--- config.mk ---
export PLATFORM = ihp-sg13g2
export DESIGN_NAME = sprite_rom_arbiter
export DESIGN_NICKNAME = d
export VERILOG_FILES = /design/src/rtl/sprite_rom_arbiter.sv
export SDC_FILE = /design/constraint.sdc
export NUM_CORES = 1
export LEC_CHECK = 0
export BUFFER_PORTS_ARGS = -buffer_cell sg13g2_buf_2
export CAP_MARGIN = 20
export CORE_MARGIN = 20
export CORE_UTILIZATION = 31
export DETAILED_ROUTE_END_ITERATION = 7
export SYNTH_ARGS = -nofsm -noshare
export SYNTH_HDL_FRONTEND = slang
export SYNTH_SLANG_ARGS = --single-unit
--- constraint.sdc ---
create_clock -name clk -period 1.25 [get_ports clk]
set_input_delay 0.125 -clock clk [delete_from_list [all_inputs] [get_ports clk]]
set_output_delay 0.125 -clock clk [all_outputs]
set_load 0.005 [all_outputs]
--- src/rtl/sprite_rom_arbiter.sv ---
// Round-robin arbiter sharing one synchronous sprite ROM between NUM_REQ renderers.
// Bounded bursts allow back-to-back row fetches; read data returns tagged by a one-hot valid.
module sprite_rom_arbiter #(
  parameter int unsigned NUM_REQ     = 4,
  parameter int unsigned ADDR_BITS   = 14,
  parameter int unsigned DATA_WIDTH  = 8,
  parameter int unsigned MAX_BURST   = 4,
  parameter int unsigned ROM_LATENCY = 1
) (
  input  logic                           clk,
  input  logic                           rst_n,
  input  logic [NUM_REQ-1:0]             req,
  input  logic [NUM_REQ*ADDR_BITS-1:0]   req_addr,
  output logic [NUM_REQ-1:0]             gnt,
  output logic [NUM_REQ-1:0]             rd_valid,
  output logic [DATA_WIDTH-1:0]          rd_data,
  output logic                           rom_en,
  output logic [ADDR_BITS-1:0]           rom_addr,
  input  logic [DATA_WIDTH-1:0]          rom_data
);

  localparam int unsigned IdxW  = (NUM_REQ > 1) ? $clog2(NUM_REQ) : 1;
  localparam int unsigned CntW  = $clog2(MAX_BURST + 1);
  localparam int unsigned PipeW = ROM_LATENCY * NUM_REQ;
  localparam logic [CntW-1:0] MaxBurst = CntW'(MAX_BURST);
  localparam logic [IdxW-1:0] LastIdx  = IdxW'(NUM_REQ - 1);

  logic                 r_owner_valid;
  logic [IdxW-1:0]      r_owner;
  logic [IdxW-1:0]      r_rr_ptr;
  logic [CntW-1:0]      r_beat_cnt;
  logic [ADDR_BITS-1:0] r_rom_addr;
  logic [PipeW-1:0]     r_ret_pipe;

  logic                 w_keep;
  logic                 w_scan_hit;
  logic                 w_any;
  logic [IdxW-1:0]      w_cand;
  logic [IdxW-1:0]      w_scan_idx;
  logic [IdxW-1:0]      w_win;
  logic [NUM_REQ-1:0]   w_gnt;

  assign w_keep = r_owner_valid && req[r_owner] && (r_beat_cnt < MaxBurst);

  // Scan starts just after the last burst winner, so an expired owner comes last.
  always_comb begin
    w_scan_hit = 1'b0;
    w_scan_idx = '0;
    w_cand     = '0;
    for (int unsigned k = 1; k <= NUM_REQ; k++) begin
      w_cand = IdxW'((32'(r_rr_ptr) + k) % NUM_REQ);
      if (!w_scan_hit && req[w_cand]) begin
        w_scan_hit = 1'b1;
        w_scan_idx = w_cand;
      end
    end
  end

  assign w_win  = w_keep ? r_owner : w_scan_idx;
  assign w_any  = w_keep | w_scan_hit;
  assign w_gnt  = w_any ? (NUM_REQ'(1) << w_win) : '0;

  assign gnt      = w_gnt;
  assign rom_en   = w_any;
  assign rom_addr = w_any ? req_addr[32'(w_win) * ADDR_BITS +: ADDR_BITS] : r_rom_addr;

  assign rd_valid = r_ret_pipe[(ROM_LATENCY - 1) * NUM_REQ +: NUM_REQ];
  assign rd_data  = rom_data;

  always_ff @(posedge clk or negedge rst_n) begin
    if (!rst_n) begin
      r_owner_valid <= 1'b0;
      r_owner       <= '0;
      r_beat_cnt    <= '0;
      r_rr_ptr      <= LastIdx;
      r_rom_addr    <= '0;
      r_ret_pipe    <= '0;
    end else begin
      r_rom_addr <= rom_addr;
      r_ret_pipe <= (r_ret_pipe << NUM_REQ) | PipeW'(w_gnt);
      if (w_keep) begin
        r_beat_cnt <= r_beat_cnt + 1'b1;
      end else if (w_any) begin
        r_owner       <= w_win;
        r_owner_valid <= 1'b1;
        r_beat_cnt    <= CntW'(1);
        r_rr_ptr      <= w_win;
      end else begin
        r_owner_valid <= 1'b0;
        r_beat_cnt    <= '0;
      end
    end
  end

endmodule

-- After elaboration in Yosys (flattened, before gate mapping)
Cells that the tools add are included.
W data, S select, Z words.
- logic and storage cells: 55
- bits in writable memories: 0
- output and inout bits: 31
- register bits: 26
- memories kept: 0
- input bits: 70
- latch bits: 0
- bits in read-only memories: 0
- multiply operators: 1
- shifts and indexed selects: 2
- multiplexer cells: 24
- order comparisons: 6
- div/mod/pow operators: 0
- $add $sub $neg: 5
- equality and inequality tests: 0
- bitwise gates (word level): 2
- reduce and logical (&&, ||, !) cells: 9
- operators with widths (operator ; count):
    $shiftx A56 B7 Y14 ; 1
    $lt A2 B3 Y1 const B ; 5
    $mux W14 ; 1
    $mux W1 ; 11
    $bmux W1 S2 ; 5
    $mux W2 ; 5
    $logic_and A1 B1 Y1 ; 5
    $mul A2 B3 Y5 const B ; 1
    $add A2 B1 Y2 const B ; 2
    $add A2 B2 Y2 const B ; 2
    $mux W4 ; 1
    $shl A1 B2 Y4 const A ; 1
    $add A3 B1 Y3 const B ; 1
    $logic_not A1 Y1 ; 3
    $lt A3 B3 Y1 const B ; 1
    $mux W3 ; 1
    $reduce_and A2 Y1 ; 1
    $not A1 Y1 ; 1
    $or A1 B1 Y1 ; 1

-- Logic depth before layout (Yosys ltp)
- depth in word-level cells: 17
- mapped depth: 9
- gate-level depth less buffers: 7

-- Worst setup path after synthesis
No wires, ideal clock.
- kind: register -> output
- start point: reg r_owner[1]
- end point: out rom_addr[0]
- path slack: -84 ps
- stages on the path, launching flop included: 9
- data arrival time: 1209 ps
- buffers on the path: 1
- path through: dfrbpq_1 mux2_2 nand3_1 nand3b_1 o21ai_1 buf_2 a22oi_1 nand2_1 mux2_1
- longest elaborated chain between the ends: 8
- ends and longest elaborated chain (what ; line ; RTL):
    start: declaration ; 29 ; logic [IdxW-1:0] r_owner;
    start signal: assignment ; 84 ; r_owner <= w_win;
    $bmux W1 S2 ; 43 ; assign w_keep = r_owner_valid && req[r_owner] && (r_beat_cnt < MaxBurst);
    $mux W1 (implied by the code) ; 43 ;
    $logic_and A1 B1 Y1 (2 in series) ; 43 ;
    $mux W2 ; 59 ; assign w_win = w_keep ? r_owner : w_scan_idx;
    $mul A2 B3 Y5 ; 65 ; assign rom_addr = w_any ? req_addr[32'(w_win) * ADDR_BITS +: ADDR_BITS] : r_rom_addr;
    $shiftx A56 B7 Y14 ; 65 ;
    $mux W14 (*) ; 65 ;
    end: declaration ; 18 ; output logic [ADDR_BITS-1:0] rom_addr,
Mark *: on every way between the ends. The rest lies on a longest branch, timed or not. The select of a mux whose other input is x is not followed.

-- Worst setup path in the final report
- start point: reg r_rr_ptr[0]
- end point: out rom_addr[0]
- longest elaborated chain between the ends: 17
- ends and longest elaborated chain (what ; line ; RTL):
    start: declaration ; 30 ; logic [IdxW-1:0] r_rr_ptr;
    start signal: assignment ; 75 ; r_rr_ptr <= LastIdx;
    start signal: assignment ; 87 ; r_rr_ptr <= w_win;
    $add A2 B1 Y2 ; 51 ; w_cand = IdxW'((32'(r_rr_ptr) + k) % NUM_REQ);
    $bmux W1 S2 ; 52 ; if (!w_scan_hit && req[w_cand]) begin
    $mux W1 (implied by the code) ; 52 ;
    $mux W1 ; 52 ;
    $logic_not A1 Y1 ; 52 ;
    $logic_and A1 B1 Y1 ; 52 ;
    $mux W1 ; 52 ;
    $logic_not A1 Y1 ; 52 ;
    $logic_and A1 B1 Y1 ; 52 ;
    $mux W1 ; 52 ;
    $logic_not A1 Y1 ; 52 ;
    $logic_and A1 B1 Y1 ; 52 ;
    $mux W2 ; 52 ;
    $mux W2 ; 59 ;
    $mul A2 B3 Y5 ; 65 ;
    $shiftx A56 B7 Y14 ; 65 ;
    $mux W14 (*) ; 65 ;
Marks and branches as above.

==> impl_metrics.yaml <==
run_status:
  status: "finished, violations left"
  violations: "setup timing"
floorplan:
  num_tap_cells: 0
  start_util_pct: 33.0
  ios: 101
  dieArea_mm2: 0.0174
  die-height_um: 132
  fp.coreArea_mm2: 0.00797
  rows: 23
  die_w_um: 132
detailed_routing:
  wl_metal3_mm: 2.70
  num_vias: 1532
  drt-total-wl_mm: 7.21
  drt_pre_antenna_iters: 4
  avgViaCountPerCell: 5.43
  metal2Wirelength_mm: 4.35
  wl_metal4_um: 160
  ant_nets: 0
  drc: 0
  drt-initial-drc-count: 104
  avgRoutedWirePerCell_um: 25.6
pwr:
  ir_drop_v: 0.00938
  power_mw: 4.35
  p_switching_mw: 1.23
  internal_power_mw: 3.11
  power_frac_comb_pct: 51.9
  p_leak_nw: 282
  p_sw_share_pct: 28.3
  powerDensity_mw_per_mm2: 1120
  p_clk_share_pct: 7.7
  pwr-share-seq_pct: 40.3
sta:
  drv_fanout: 0
  skew_ns: 0.00784
  hold_viol: 0
  setup_tns_ns: -7.71
  fin_crit_ns: 1.63
  setup_viol: 33
  max_freq_mhz: 612
  fin_ws_ns: -0.384
  worst_pin_slew_ns: 0.258
  maxSlewViolCount: 0
  grt_setup_unrepaired: "yes"
  finalCritPeriodShare_pct: 131
  relSlewSlack_pct: 89.7
finish:
  synthToLayoutAreaGrowth_pct: 48.2
  num-nets-final: 351
  layout_common_cells: "buf_2, buf_1, a22oi_1, dfrbpq_1, nand2_1"
  mostFrequentLayoutCell: "buf_2"
  drive_gt1_share_pct: 41.1
  n_antenna_cell: 0
clock_network:
  cts.sinks: 26
  clkSlewWorstSetupHoldPaths_ns: 0.05
  cts_tree: "built"
  cts_buffers: 5
  clockBufferDepth: 2
  postCtsHoldBufs: 0
  clock_latency_ns: 0.20
  ctsHtreeMaxLevel: 2
  cts-root-buf: "buf_4"
synth:
  netlist_instances: 147
  ys_seq_area_share_pct: 48.5
  syn_area_mm2: 0.00263
  synth_nets: 217
  ys_seq_elements: 26
  yosys.area.top_type: "dfrbpq_1"
  synth_area_leaders: "dfrbpq_1, a22oi_1, mux2_1, nand2_1, buf_8"
  synth_cell_types: 29
  synth.top_cell.area_share_pct: 48.5
  syn_avg_cell_area_um2: 17.9
  yosysWarningCount: 1
critical_path:
  r2r_end: "r_rom_addr[0]"
  slowest_stage: "a221oi_1"
  startpoint_type: "flip-flop"
  path_cells: "and2_1 > a221oi_1 > nand3_1 > o21ai_1 > buf_4 > a22oi_1 > nand2_1 > mux2_1 > buf_2"
  required_ns: 1.12
  r2r_cells: 9
  startpoint: "r_rr_ptr[0]"
  critPathCaptureType: "output port"
  r2r_slack_ns: -0.17
  worstPathArrival_ns: 1.51
  critical_path_class: "reg -> out"
  reg2reg_from: "r_rr_ptr[0]"
  slowest_delay_ns: 0.21
  cp_max_fo: 8
placed_design:
  gp_congestion: 0.550
  portBuffers: 84
  hpwlAfterDp_mm: 6.13
worst_hold_path:
  hp-class: "in -> async"
run:
  drv_cap: 0
grt:
  grt_pass1_vias: 1599
  grt_pass1_wl_mm: 10.7
  grt_remaining_overflow: 0
  grt_max_degree: 9
  antenna_found_initial: 0
  grt_usage_pct: 5.59
-- synth_stat cells --
cell / n
nand3b_1: 1
nor2b_1: 1
nand2_1: 16
a21o_1: 3
dfrbpq_1: 26
xnor2_1: 1
nand2b_1: 1
buf_2: 1
nor2_1: 3
a22oi_1: 28
buf_1: 8
nor4_1: 1
a21oi_2: 1
nand3_1: 7
and2_1: 3
nor2b_2: 1
buf_4: 1
nor3_1: 1
inv_1: 4
nand4_1: 2
mux2_2: 2
or2_1: 1
o21ai_1: 6
inv_2: 1
and3_1: 3
a221oi_1: 1
a21oi_1: 4
mux2_1: 15
buf_8: 4
-- worst max path at each step --
stage,end,slack [ns]
after floorplan,rom_addr[0],-0.06
after global placement,rom_addr[4],-0.18
after detailed placement,rom_addr[3],-0.21
after CTS,rom_addr[3],-0.38
after global routing,rom_addr[3],-0.54
final,rom_addr[0],-0.38
-- registers in the layout, summed over array words and instances, names as in the netlist --
register       flops
r_beat_cnt         3
r_owner            2
r_owner_valid      1
r_rom_addr        14
r_rr_ptr           2
rd_valid           4
-- routing by layer --
layer	track usage, %	up-vias	share of wire (%)
Metal4	0.270	0	2.2
Metal5	0	-	0
Metal1	-	832	-
Metal2	15.4	665	60
Metal3	7.73	35	37
-- metrics by stage --
| stage | cells | util, % | hold slack [ns] | worst slack [ns] | cell area [um2] |
|---|---|---|---|---|---|
| final | 282 | 48.9 | 0.149 | -0.384 | 3900 |
| after global routing | 282 | 48.9 | 0.147 | -0.540 | 3900 |
| after floorplan | 147 | - | 0.222 | -0.0577 | 2630 |
| after global placement | 267 | 45.8 | 0.250 | -0.183 | 3650 |
| after CTS | 283 | 48.2 | 0.152 | -0.381 | 3840 |
| after detailed placement | 267 | 45.8 | 0.250 | -0.214 | 3650 |
-- repair_timing --
action	CTS	global route
setup buffers	12	6
pin swaps	21	19
setup endpoints to repair	32	35
resized for setup	3	11
endpoints found under the hold margin	0	0
-- worst max-delay path: cells and delay by family, from the launching register on --
family	cells	cell delay, ns
AOI/OAI and AO/OA	3	0.47
and+or+nand+nor	3	0.29
buffers and inverters	2	0.25
DFF	1	0.20
muxes	1	0.11
-- kinds of logic (layout without fill, tap and decap cells) --
kind of cell           Yosys count  count (layout)  synth area share, %
buffers and inverters           19             154                 7.80
AND/OR/NAND/NOR                 41              41                 13.7
AO/OA/AOI/OAI                   43              43                 17.6
multiplexers                    17              17                 11.9
XOR/XNOR                         1               1                0.552
flip-flops                      26              26                 48.5
-- layout make-up --
cell class / count / area (um2)
multi-input cells: 102 / 1150
flip-flops and latches: 26 / 1280
clock inverters: 2 / 10.9
clock buffers: 6 / 79.8
fillers: 482 / 4070
inverters: 5 / 29.0
repair buffers: 141 / 1350
-- power by group through the flow --
stage          Sequential (mW)  Clock [mW]  Combinational, mW
2_1_floorplan             1.76           0               1.05
3_3_place_gp              1.76           0               1.98
3_5_place_dp              1.77           0               2.00
4_1_cts                   1.75       0.350               2.17
5_1_grt                   1.77       0.377               2.49
6_report                  1.75       0.337               2.26
Power figures use the tool's default switching activity.
